===== config.mk =====
export PLATFORM = ihp-sg13g2
export DESIGN_NAME = display_scan_ctrl
export DESIGN_NICKNAME = d
export VERILOG_FILES = /design/src/rtl/display_scan_ctrl.sv
export SDC_FILE = /design/constraint.sdc
export NUM_CORES = 1
export LEC_CHECK = 0
export ABC_AREA = 1
export BUFFER_PORTS_ARGS = -buffer_cell sg13g2_buf_2
export CORE_ASPECT_RATIO = 1.25
export CORE_MARGIN = 25
export CORE_UTILIZATION = 58
export DETAILED_ROUTE_END_ITERATION = 10
export PLACE_DENSITY = 0.88
export SLEW_MARGIN = 20
export SYNTH_ARGS = -nofsm -noshare
export SYNTH_HDL_FRONTEND = slang
export SYNTH_SLANG_ARGS = --single-unit

===== constraint.sdc =====
create_clock -name clock -period 2.2 [get_ports clock]
set_input_delay 0.22 -clock clock [delete_from_list [all_inputs] [get_ports clock]]
set_output_delay 0.22 -clock clock [all_outputs]
set_load 0.05 [all_outputs]

===== src/rtl/display_scan_ctrl.sv =====
// -----------------------------------------------------------------------------
// display_scan_ctrl
//
// Scan scheduler for an 8-digit multiplexed seven-segment display.  Holds a
// tear-free 32-bit display word, time-slices the shared nibble path across the
// eight digits and drives active-low anodes with a blanked dead time at the
// start of every digit slot.
//
// Parameters
//   TICK_DIV     clock cycles per digit slot (>= 4)
//   DEAD_CYCLES  blanked cycles at the start of each slot (1 .. TICK_DIV-1)
//
// Ports
//   clock        system clock, rising edge
//   reset        synchronous, active-high
//   data_in      display word, nibble i -> digit i (digit 0 rightmost)
//   load         capture data_in into the pending word
//   digit_en     per-digit enable, 0 keeps the digit dark
//   lz_blank     enable leading-zero blanking
//   nibble       nibble of the current digit (to bcd_to_7)
//   digit_idx    index of the current slot
//   anodes       active-low anode drive
//   pending      a loaded word waits for the next frame boundary
//   frame_start  one-cycle pulse on the first cycle of the digit-0 slot
//
// State table
//   state    | meaning
//   ---------+-----------------------------------------------------------
//   ST_START | first cycle out of reset; scan position held at digit 0/cnt 0
//   ST_BLANK | dead time at the start of a slot, all anodes off
//   ST_SHOW  | remainder of the slot, current digit may be lit
//
// The registers cnt/digit_idx/state describe the position whose outputs are
// currently visible.  The outputs are computed from the *next* position, so
// nibble/anodes/frame_start are registered and still line up with digit_idx.
// -----------------------------------------------------------------------------
module display_scan_ctrl #(
  parameter int TICK_DIV    = 100000,
  parameter int DEAD_CYCLES = 1000
) (
  input  logic        clock,
  input  logic        reset,
  input  logic [31:0] data_in,
  input  logic        load,
  input  logic [7:0]  digit_en,
  input  logic        lz_blank,
  output logic [3:0]  nibble,
  output logic [2:0]  digit_idx,
  output logic [7:0]  anodes,
  output logic        pending,
  output logic        frame_start
);

  localparam int CNT_W = (TICK_DIV > 1) ? $clog2(TICK_DIV) : 1;

  localparam logic [CNT_W-1:0] CNT_LAST  = CNT_W'(TICK_DIV - 1);
  localparam logic [CNT_W-1:0] DEAD_LAST = CNT_W'(DEAD_CYCLES - 1);

  typedef enum logic [1:0] {
    ST_START = 2'd0,
    ST_BLANK = 2'd1,
    ST_SHOW  = 2'd2
  } state_t;

  state_t           state;
  state_t           state_nxt;
  logic [CNT_W-1:0] cnt;
  logic [CNT_W-1:0] cnt_nxt;
  logic [2:0]       idx_nxt;
  logic [31:0]      disp_word;
  logic [31:0]      pend_word;
  logic [31:0]      word_nxt;
  logic             at_boundary;
  logic             transfer;
  logic [7:0]       lz_dark;
  logic             hi_zero;
  logic             lit_nxt;
  logic [3:0]       nibble_nxt;
  logic [7:0]       anodes_nxt;
  logic             frame_nxt;

  // ---------------------------------------------------------------------------
  // Next scan position and the outputs that belong to it
  // ---------------------------------------------------------------------------
  always_comb begin
    at_boundary = 1'b0;
    cnt_nxt     = cnt;
    idx_nxt     = digit_idx;
    state_nxt   = state;

    case (state)
      ST_START: begin
        // Hold at digit 0 / cnt 0 so the first visible cycle is the frame start.
        cnt_nxt   = '0;
        idx_nxt   = 3'd0;
        state_nxt = ST_BLANK;
      end
      ST_BLANK: begin
        cnt_nxt = cnt + 1'b1;
        if (cnt == DEAD_LAST) begin
          state_nxt = ST_SHOW;
        end
      end
      ST_SHOW: begin
        if (cnt == CNT_LAST) begin
          cnt_nxt     = '0;
          idx_nxt     = digit_idx + 3'd1;
          state_nxt   = ST_BLANK;
          at_boundary = (digit_idx == 3'd7);
        end else begin
          cnt_nxt = cnt + 1'b1;
        end
      end
      default: begin
        cnt_nxt   = '0;
        idx_nxt   = 3'd0;
        state_nxt = ST_BLANK;
      end
    endcase

    transfer = at_boundary && pending;

    // Bypass so the first digit of a new frame already shows the new word.
    word_nxt = transfer ? pend_word : disp_word;

    nibble_nxt = word_nxt[{idx_nxt, 2'b00} +: 4];

    // Walk from the top digit down: a digit is dark when it and every digit
    // above it hold zero.  Digit 0 always stays visible.
    hi_zero = 1'b1;
    lz_dark = '0;
    for (int i = 7; i >= 0; i--) begin
      hi_zero    = hi_zero && (word_nxt[4*i +: 4] == 4'h0);
      lz_dark[i] = (i != 0) && hi_zero;
    end

    lit_nxt = (state_nxt == ST_SHOW) && digit_en[idx_nxt] &&
              !(lz_blank && lz_dark[idx_nxt]);

    anodes_nxt = lit_nxt ? ~(8'b1 << idx_nxt) : 8'hFF;
    frame_nxt  = (cnt_nxt == '0) && (idx_nxt == 3'd0);
  end

  // ---------------------------------------------------------------------------
  // State, word registers and registered outputs
  // ---------------------------------------------------------------------------
  always_ff @(posedge clock) begin
    if (reset) begin
      state       <= ST_START;
      cnt         <= '0;
      digit_idx   <= 3'd0;
      disp_word   <= '0;
      pend_word   <= '0;
      pending     <= 1'b0;
      nibble      <= 4'h0;
      anodes      <= 8'hFF;
      frame_start <= 1'b0;
    end else begin
      state     <= state_nxt;
      cnt       <= cnt_nxt;
      digit_idx <= idx_nxt;

      if (transfer) begin
        disp_word <= pend_word;
      end

      // A load on the boundary cycle re-arms pending for the following frame;
      // the transfer above still uses the pending word from before this cycle.
      if (load) begin
        pend_word <= data_in;
        pending   <= 1'b1;
      end else if (at_boundary) begin
        pending <= 1'b0;
      end

      nibble      <= nibble_nxt;
      anodes      <= anodes_nxt;
      frame_start <= frame_nxt;
    end
  end

endmodule


==> results by group, run 1 <==
Die
  – Chip width: 161 um
  – Num rows: 36
  – Initial Util: 0.595
  – Tapcell Cnt: 0
  – Core Box Area: 15,000 um^2
  – Die H: 189 um
  – I/O pins: 61
  – Full die area: 30,400 um^2

Timing
  – Final Hold Vio Count: 0
  – Final Cycle Share: 0.962
  – Final setup violation count: 0
  – Tmin final: 2120 ps
  – Slew HR: 0.816
  – Worst-Margin Slew: 462 ps
  – WHS: 42.7 ps
  – Pins over their fanout limit: 1
  – Final slew viol count: 0
  – Fmax achieved: 472 MHz
  – Layout Skew: 8.90 ps

Logic synthesis
  – Top FF cell, synth: dfrbpq_1
  – Synth top area cells: dfrbpq_1 (55%), nand2_1 (7.4%), nor2_1 (7.1%)
  – Yosys cell types: 25
  – Share of the synthesized area in the top cell type: 0.548
  – Yosys reg bits: 100
  – Post-Synthesis Mean Instance Area: 14.9 um^2
  – Yosys warning total: 1
  – Register area share after synthesis: 0.548
  – Cells after Synth: 599
  – Largest area contributor in the netlist: dfrbpq_1
  – Mapped Area: 8940 um^2

Drt
  – Post-Route WL: 17.5 mm
  – DR vias/cell: 5.52
  – DRC: 0
  – DR iter-0 viols: 347
  – Final ANT Viol Nets: 0
  – Via count of the routed design: 4,526
  – Per-cell routed wire length: 21.4 um
  – Detailed Routing Iterations Pass 1: 4

GRT
  – Antenna violations before repair: 0
  – Metal2 Usage GRT: 0.202
  – Number of global-route vias before repair: 4,356
  – Metal3 usage: 0.115
  – Top Usage Layer GRT: Metal2
  – Global-route wire length before repair: 27.5 mm
  – Metal4 Use GR: 0.00515
  – Total grt overflow: 0
  – Largest net degree at the start of global routing: 17
  – GRT Total Usage: 0.0779

CTS
  – Clock Sinks: 100
  – H-Tree Depth: 4
  – Worst-path clk slew: 40 ps
  – CTS Buf Count: 17
  – Clk buf depth: 2
  – Clock root cell: buf_4
  – CTS tree: done
  – Skew-Pair Late Insertion Delay: 340 ps

Power
  – Cell Pwr Density: 331 nW/um^2
  – Pleak: 309 nW
  – VDD IR-drop max: 4.33 mV

Worst setup path
  – Critical Path RT: 2410 ps
  – CP Launch Type: flop
  – Critical Path AT: 2330 ps
  – Critical path type: flop to flop
  – Crit path capture type: flop
  – Worst-path fanout max: 8

Place
  – Post-DP HPWL: 14.0 mm
  – Port buffer count: 60
  – Placed cell areas: 10,300 um^2
  – RePlAce Congestion: 0.529

Cells and area
  – P&R area growth vs syn: 22.6%
  – Fin area: 11,000 um^2
  – Nets: 854
  – Multi-input gate area: 3460 um^2
  – Utilization after layout: 0.730
  – Fillers: 697
  – Share of layout cells above drive strength 1: 0.143
  – N_diodes: 0
  – Sequential Area: 4910 um^2

Worst hold path
  – Min-delay worst type: input pin to flop

Status
  – Failing checks: max-fanout violations
  – Run status: complete, but fails checks

Job
  – Maxcap violations: 0
==> metrics by stage <==
stage	std cells	total power, mW	setup slack, ps	TNS [ps]
2_1_floorplan	698	2.59	538	0
3_3_place_gp	772	2.64	186	0
3_5_place_dp	772	2.65	61.4	0
4_1_cts	801	3.65	33.9	0
5_1_grt	820	3.74	-168	-1150
6_report	820	3.63	83.3	0
==> placed cells by master, fill, tap and decap left out <==
cell      count
a21oi_1      54
a21oi_2       1
a221oi_1      6
a22oi_1       3
and2_1        5
and3_1        1
buf_1        51
buf_2        67
buf_4         2
buf_8        17
dfrbpq_1     95
dfrbpq_2      5
inv_1        83
inv_2         1
nand2_1      87
nand2_2      12
nand2b_1     14
nand3_1      48
nand4_1       4
nor2_1       84
nor2_2        6
nor2b_1       4
nor2b_2       1
nor3_1       11
nor3_2        5
nor4_1        6
o21ai_1      44
tiehi       100
xnor2_1       3
==> final timing paths <==
kind | start | endpoint | slack, ps | cells past startpoint
max | cnt[5] | anodes[6] | 80 | 19
min | data_in[5] | pend_word[5] | 40 | 3
max reg2reg | cnt[5] | anodes[6] | 80 | 19
min reg2reg | cnt[0] | cnt[0] | 270 | 1
==> area by class of cell <==
type | instances | share of cell area
Sequential cell | 100 | 0.448
Multi-Input combinational cell | 399 | 0.316
Timing Repair Buffer | 120 | 0.0927
Tie cell | 100 | 0.0662
Inverter | 72 | 0.0359
Clock buffer | 17 | 0.0357
Clock inverter | 12 | 0.00596
==> per-layer routing <==
metal,wire length (um),vias to the layer above
Metal1,-,2358
Metal2,9180,1964
Metal3,7200,200
Metal4,1130,4
Metal5,11,-
==> flip-flops by register name, summed over array words and instances, names as in the netlist, 2 cells and up <==
| register | count |
|---|---|
| nibble | 4 |
| disp_word | 32 |
| anodes | 8 |
| digit_idx | 3 |
| cnt | 17 |
| pend_word | 32 |
| state | 2 |
==> critical path, cell delays in order, from the launching register on <==
cell	delay [ps]
dfrbpq_1	220
nor2_1	100
nand2_1	80
nor2_2	60
nand2_2	90
nor2b_2	90
nand3_1	150
nor3_2	210
buf_2	150
buf_1	90
nand3_1	130
nand2_2	80
nand2_1	70
nor2_1	70
nor2_1	50
nor2_1	60
nand2_1	60
nand2_1	50
nand2_2	110
nand3_1	70
==> report_power, final <==
group	internal [mW]	total [mW]	switching [mW]
sequential	2.48	2.49	0.0128
combinational	0.0438	0.134	0.0906
clock	0.565	1.01	0.440
==> timing repair <==
action                                  in CTS  in global routing
hold buffers                                 0                  0
resized for setup                            0                 21
endpoints found under the setup margin       0                 11
hold endpoints to repair                     0                  0
setup buffers                                0                 19
==> cell families (layout without fill, tap and decap cells) <==
group | after synthesis | after routing | share of synthesized area
AND/OR/NAND/NOR | 288 | 288 | 0.264
buffers and inverters | 99 | 221 | 0.0686
AO/OA/AOI/OAI | 108 | 108 | 0.114
other | 1 | 100 | 0.000811
flip-flops | 100 | 100 | 0.548
XOR/XNOR | 3 | 3 | 0.00487
==> synthesized netlist by cell type, types with 3 or more instances <==
cell type and instances:
and2_1 5, nor2b_1 5, dfrbpq_1 100, nand2_2 8, inv_1 71, buf_1 20
xnor2_1 3, nor4_1 6, nor2_1 88, nand2_1 91, o21ai_1 44, buf_2 5
nor3_2 5, nor3_1 11, a22oi_1 3, a221oi_1 6, a21oi_1 55, nand4_1 4
nand3_1 48, nand2b_1 14
Note: power is estimated with default switching activity, not from simulation.
==> run 2: changes to the inputs <==
Clock period 2.2 ns to 2.1 ns, I/O delays scaled along.
==> run 2 against run 1 <==
The flow still finishes with violations (max-fanout violations); via count is 4.3% higher; flip-flop and latch count stayed put; design area is 1.7% higher; critical path depth is 1 lower; cell count is 1.3% higher; sequential share of layout area is 0.76 points lower; non-clock buffer count is 11 higher; sequential power is 5% higher; clock power is 5% higher; wire length is 5.3% higher; die area stayed put; maximum frequency is 3.3% higher; critical path type unchanged; critical endpoint is now anodes[1]; largest cell class unchanged.
==> results by group, run 2 (synthesized netlist as in run 1, its figures left out) <==
Timing
  – Final Hold Vio Count: 0 (unchanged)
  – Fmax achieved: 488 MHz (+3.3%)
  – Final setup violation count: 0 (unchanged)
  – Final Cycle Share: 0.976 (+0.0137)
  – Final slew viol count: 0 (unchanged)
  – Slew HR: 0.847 (+0.0313)
  – Layout Skew: 4.58 ps (-4.32 ps)
  – Final worst slack: 50.8 ps (-32.5 ps)
  – Tmin final: 2050 ps (-67.5 ps)
  – Pins over their fanout limit: 1 (unchanged)
  – Worst-Margin Slew: 384 ps (-78.5 ps)
  – Setup TNS: 0 ps (unchanged)
  – RSZ-0062 raised after global routing: yes

CTS
  – H-Tree Depth: 4 (unchanged)
  – Skew-Pair Late Insertion Delay: 350 ps (about the same)
  – Clock Sinks: 100 (unchanged)
  – Clk buf depth: 2 (unchanged)
  – CTS Buf Count: 17 (unchanged)
  – CTS tree: done
  – Worst-path clk slew: 40 ps (about the same)
  – Clock root cell: buf_4

Cells and area
  – Utilization after layout: 0.742 (+0.0121)
  – Nets: 865 (+1.3%)
  – P&R area growth vs syn: 24.6%
  – Sequential Area: 4900 um^2 (about the same)
  – N_diodes: 0 (unchanged)
  – Final cell count without fillers: 831 (+1.3%)
  – Share of layout cells above drive strength 1: 0.164 (+0.0210)
  – Fillers: 676 (-3.0%)
  – Largest regs: disp_word: 32 flops, pend_word: 32 flops, cnt: 17 flops
  – Multi-input gate area: 3540 um^2 (+2.1%)
  – Most frequent cells in the layout: tiehi (100), dfrbpq_1 (97), inv_1 (83)
  – Fin area: 11,100 um^2 (+1.7%)
  – Leading cell type in the layout, fill and taps excluded: tiehi

Place
  – Worst slack at placement: -32.4 ps (-93.8 ps)
  – RePlAce Congestion: 0.532 (+0.45%)
  – Post-DP HPWL: 14.0 mm (about the same)
  – Port buffer count: 60 (unchanged)
  – Placed cell areas: 10,300 um^2 (about the same)
  – Placed Cells incl. Taps: 774 (+0.26%)

Worst setup path
  – Crit path capture type: flop
  – Critical Path RT: 2320 ps (-90 ps)
  – Critical Path AT: 2270 ps (-60 ps)
  – Critical path type: flop to flop
  – Worst-path fanout max: 8 (unchanged)
  – CP Launch Type: flop

Drt
  – Post-Route WL: 18.5 mm (+5.3%)
  – DR vias/cell: 5.68 (+2.9%)
  – DRC: 0 (unchanged)
  – Detailed Routing Iterations Pass 1: 5 (+1)
  – Via count of the routed design: 4,719 (+4.3%)
  – Per-cell routed wire length: 22.2 um (+3.9%)
  – DR iter-0 viols: 425 (+22%)
  – Final ANT Viol Nets: 0 (unchanged)

GRT
  – Total grt overflow: 0 (unchanged)
  – Largest net degree at the start of global routing: 17 (unchanged)
  – Antenna violations before repair: 0 (unchanged)
  – Number of global-route vias before repair: 4,411 (+1.3%)
  – Global-route wire length before repair: 27.5 mm (+0.16%)
  – GRT Total Usage: 0.0789 (+0.00107)

Status
  – Run status: complete, but fails checks
  – Failing checks: max-fanout violations

Die
  – Full die area: 30,400 um^2 (unchanged)
  – I/O pins: 61 (unchanged)
  – Core Box Area: 15,000 um^2 (unchanged)
  – Die H: 189 um (unchanged)
  – Num rows: 36 (unchanged)
  – Initial Util: 0.595 (unchanged)
  – Tapcell Cnt: 0 (unchanged)
  – Chip width: 161 um (unchanged)

Power
  – VDD IR-drop max: 5.14 mV (+19%)
  – Pleak: 305 nW (-1.5%)
  – Cell Pwr Density: 343 nW/um^2 (+3.5%)

Job
  – Maxcap violations: 0 (unchanged)

Worst hold path
  – Min-delay worst type: input pin to flop
==> run 2: critical path: stages (launching register included) <==
cell      delay [ps]
dfrbpq_2         200
nand2_2           70
nor3_2           160
nand2_2          120
nor2_2            80
nand3_1          160
nor3_2           180
nand2_2           80
buf_4            100
buf_1             80
nand2_1           60
nand2_1          100
nor2_1            90
nand2_1           60
a21oi_1           80
nand2_1           70
nand2_1           50
nand2_2          110
nand3_1           70
==> run 2: stage by stage <==
step           power (mW)  hold WS, ps
2_1_floorplan        2.72          258
3_3_place_gp         2.77          267
3_5_place_dp         2.78          278
5_1_grt              3.94        0.232
6_report             3.82         27.5
4_1_cts              3.83         7.05
==> run 2: final cells by class <==
type | count | share of cell area
flip-flops and latches | 100 | 0.440
multi-input cells | 399 | 0.317
repair buffers | 131 | 0.101
tie cells | 100 | 0.0651
inverters | 72 | 0.0353
clock buffers | 17 | 0.0352
clock inverters | 12 | 0.00586
==> run 2: path summary, 6_finish.rpt <==
kind / endpoint / start / cells past startpoint / slack (ps)
worst max-delay path: anodes[1] / cnt[0] / 18 / 50
worst min-delay path: pend_word[5] / data_in[5] / 3 / 30
worst max register to register: anodes[1] / cnt[0] / 18 / 50
worst min register to register: cnt[0] / cnt[0] / 1 / 270
==> run 2: power breakdown <==
group / internal (mW) / switching [mW] / total (mW)
registers: 2.60 / 0.0150 / 2.61
logic: 0.0463 / 0.0982 / 0.145
clock network: 0.593 / 0.471 / 1.06
==> run 2: per-layer routing <==
layer   vias up  global-route usage  wire length (um)
Metal1     2387                   -                 -
Metal2     2085               0.205              9690
Metal3      239               0.118              7330
Metal4        8             0.00250              1380
Metal5        -                   0                41
==> run 2: timing repair <==
action,CTS,global route
pin swaps,1,14
setup buffers,1,27
resized for setup,0,45
setup endpoints to repair,8,15
hold buffers,0,0
hold endpoints to repair,0,0
==> run 3: changes to the inputs <==
Settings changed: ABC_AREA 1 to default, CORE_UTILIZATION 58 to 53, CTS_CLUSTER_SIZE from default to 5, PLACE_DENSITY 0.88 to 0.81.
==> run 3 against run 2 <==
The flow still finishes with violations (max-fanout violations); sequential power about the same; die area increased by 9.2%; clock-buffer cell count unchanged; wire length decreased by 4.2%; global-route usage decreased by 0.58 points; cell count decreased by 13%; core utilization decreased by 7.2 points; critical path type unchanged; largest power group unchanged; highest routed layer unchanged.
==> results by group, run 3 <==
CTS
  – Clk buf depth: 2 (unchanged)
  – Skew-Pair Late Insertion Delay: 300 ps (-50 ps)
  – H-Tree Depth: 4 (unchanged)
  – Clock root cell: buf_8
  – CTS tree: done
  – Clock Sinks: 100 (unchanged)
  – Worst-path clk slew: 30 ps (about the same)
  – CTS Buf Count: 17 (unchanged)

GRT
  – GRT Total Usage: 0.0732 (-0.00578)
  – Total grt overflow: 0 (unchanged)
  – Antenna violations before repair: 0 (unchanged)
  – Number of global-route vias before repair: 4,275 (-3.1%)
  – Global-route wire length before repair: 27.7 mm (+0.60%)
  – Largest net degree at the start of global routing: 17 (unchanged)

Logic synthesis
  – Cells after Synth: 527 (-12%)
  – Yosys cell types: 32 (+28%)
  – Most frequent cell after synthesis: dfrbpq_1
  – Top post-synthesis cells by count: dfrbpq_1 (100), nand2_1 (55), a21oi_1 (53)
  – Largest area contributor in the netlist: dfrbpq_1
  – Post-Synthesis Mean Instance Area: 17.5 um^2 (+17%)
  – Yosys reg bits: 100 (unchanged)
  – Share of the synthesized area in the top cell type: 0.530 (-0.0172)
  – Mapped Area: 9240 um^2 (+3.2%)
  – Synth top area cells: dfrbpq_1 (53%), mux2_1 (7.7%), a21oi_1 (5.2%)
  – Register area share after synthesis: 0.530 (-0.0172)
  – Top FF cell, synth: dfrbpq_1
  – Yosys warning total: 1 (unchanged)

Worst setup path
  – Worst-path fanout max: 8 (unchanged)
  – Critical path type: flop to flop
  – Critical Path AT: 2260 ps (about the same)
  – Critical Path RT: 2270 ps (-50 ps)
  – Worst r2r src: cnt[12]
  – CP Launch Point: cnt[12]
  – Reg2Reg Setup Slack: 10 ps (-40 ps)
  – Crit path capture type: flop
  – CP Launch Type: flop

Timing
  – Final slew viol count: 0 (unchanged)
  – Final Hold Vio Count: 0 (unchanged)
  – Fmax achieved: 479 MHz (-1.8%)
  – Worst-Margin Slew: 282 ps (-102 ps)
  – Pins over their fanout limit: 1 (unchanged)
  – Slew HR: 0.887 (+0.0406)
  – Final Cycle Share: 0.994 (+0.0179)
  – Tmin final: 2090 ps (+37.6 ps)
  – Layout Skew: 12.8 ps (+8.19 ps)
  – Final setup violation count: 0 (unchanged)

Drt
  – Post-Route WL: 17.7 mm (-4.2%)
  – Final ANT Viol Nets: 0 (unchanged)
  – Via count of the routed design: 4,192 (-11%)
  – DR iter-0 viols: 278 (-35%)
  – Detailed Routing Iterations Pass 1: 4 (-1)
  – Per-cell routed wire length: 24.4 um (+10%)
  – DR vias/cell: 5.80 (+2.1%)
  – DRC: 0 (unchanged)

Cells and area
  – Largest regs: disp_word: 32 flops, pend_word: 32 flops, cnt: 17 flops
  – P&R area growth vs syn: 22.6%
  – Most frequent cells in the layout: dfrbpq_1 (100), tiehi (100), buf_2 (63)
  – Final cell count without fillers: 723 (-13%)
  – Share of layout cells above drive strength 1: 0.116 (-0.0475)
  – Nets: 757 (-12%)
  – Fin area: 11,300 um^2 (+1.6%)
  – N_diodes: 0 (unchanged)

Power
  – Reg power frac: 0.584 (-0.100)
  – Int Power: 3.81 mW (+18%)
  – Logic pwr share: 0.032 (-0.006)
  – Sw Ratio: 0.149 (-0.00397)
  – VDD IR-drop max: 6.28 mV (+22%)
  – Clock power share: 0.385 (+0.107)
  – Pleak: 419 nW (+38%)
  – Cell Pwr Density: 396 nW/um^2 (+15%)
  – Sw power: 0.667 mW (+14%)

Place
  – Port buffer count: 60 (unchanged)
  – Post-DP HPWL: 14.0 mm (about the same)
  – Placed Cells incl. Taps: 691 (-11%)
  – Placed cell areas: 10,500 um^2 (+1.7%)
  – RePlAce Congestion: 0.526 (-1.1%)

Worst hold path
  – Hold Startpoint: data_in[31]
  – Min-delay worst type: input pin to flop

Die
  – Full die area: 33,200 um^2 (+9.2%)
  – Die H: 198 um (+4.6%)
  – Chip width: 168 um (+4.3%)
  – Num rows: 38 (+5.6%)
  – I/O pins: 61 (unchanged)
  – Initial Util: 0.547 (-0.0487)
  – Core Box Area: 16,900 um^2 (+12%)
  – Tapcell Cnt: 0 (unchanged)

Status
  – Failing checks: max-fanout violations
  – Run status: complete, but fails checks

Job
  – Maxcap violations: 0 (unchanged)
-- run 3: cell types whose count changed after synthesis, sizes merged, moves of 9 or more --
cell    change
nand2b     +23
nor3        -9
nand2      -44
and2       +30
nand3      -34
o21ai      -32
inv        -63
a22oi      +10
nor2       -53
buf        +10
mux2       +39
nor4       +12
-- run 3: logic make-up (layout without fill, tap and decap cells) --
family,after synthesis,after routing,share of synthesized area
buffers and inverters,46,143,0.0411
muxes,39,39,0.0766
AOI/OAI and AO/OA,88,88,0.0945
other,1,100,0.000786
xor gates and xnor gates,18,18,0.0283
DFF,100,100,0.530
and+or+nand+nor,235,235,0.228
-- run 3: layout make-up --
class                      count  area, um^2
fill                         788        5570
sequential                   100        4900
multi-input combinational    380        3960
timing repair buffer         105         876
clock buffer                  17         749
tie                          100         726
clock inverter                12        65.3
inverter                       9        49.0
-- run 3: power groups by stage --
stage | Sequential, mW | Clock, mW | Combinational, mW
2_1_floorplan | 2.63 | 0 | 0.0875
3_3_place_gp | 2.64 | 0 | 0.134
3_5_place_dp | 2.64 | 0 | 0.137
4_1_cts | 2.62 | 1.75 | 0.138
5_1_grt | 2.62 | 1.83 | 0.160
6_report | 2.62 | 1.72 | 0.142
-- run 3: metrics by stage --
stage | setup slack [ps] | power, mW | hold slack [ps] | util | setup TNS [ps]
floorplan | 308 | 2.72 | 283 | - | 0
global placement | 191 | 2.77 | 300 | 0.620 | 0
detailed placement | 48.4 | 2.78 | 301 | 0.620 | 0
CTS | 21.6 | 4.51 | 64.5 | 0.668 | 0
global route | -17.8 | 4.61 | 52.9 | 0.670 | -46.3
finish | 13.2 | 4.48 | 81.4 | 0.670 | 0
-- run 3: critical path: stages (launching register included) --
cell,delay [ps]
dfrbpq_1,210
or4_1,270
or4_1,240
buf_1,170
o21ai_1,180
a221oi_1,190
a221oi_1,250
nor4_2,110
a221oi_1,220
nand3_1,130
-- run 3: final timing paths --
path	endpoint	cells after the start
worst min register to register	pend_word[1]	2
worst max-delay path	anodes[1]	9
worst min-delay path	pend_word[31]	3
worst max register to register	anodes[1]	9
-- run 3: timing repair --
item / in CTS / in global routing
gates resized for setup: 0 / 2
endpoints found under the setup margin: 0 / 5
hold buffers: 0 / 0
setup buffers: 0 / 3
-- run 3: per-layer routing --
layer   wire length, um  part of all wire  track usage  vias to the layer above
Metal5                2           0.00011            0                        -
Metal4              828             0.047      0.00176                        2
Metal3             7150              0.40        0.105                      142
Metal2             9700              0.55        0.196                     1861
Metal1                -                 -            -                     2187
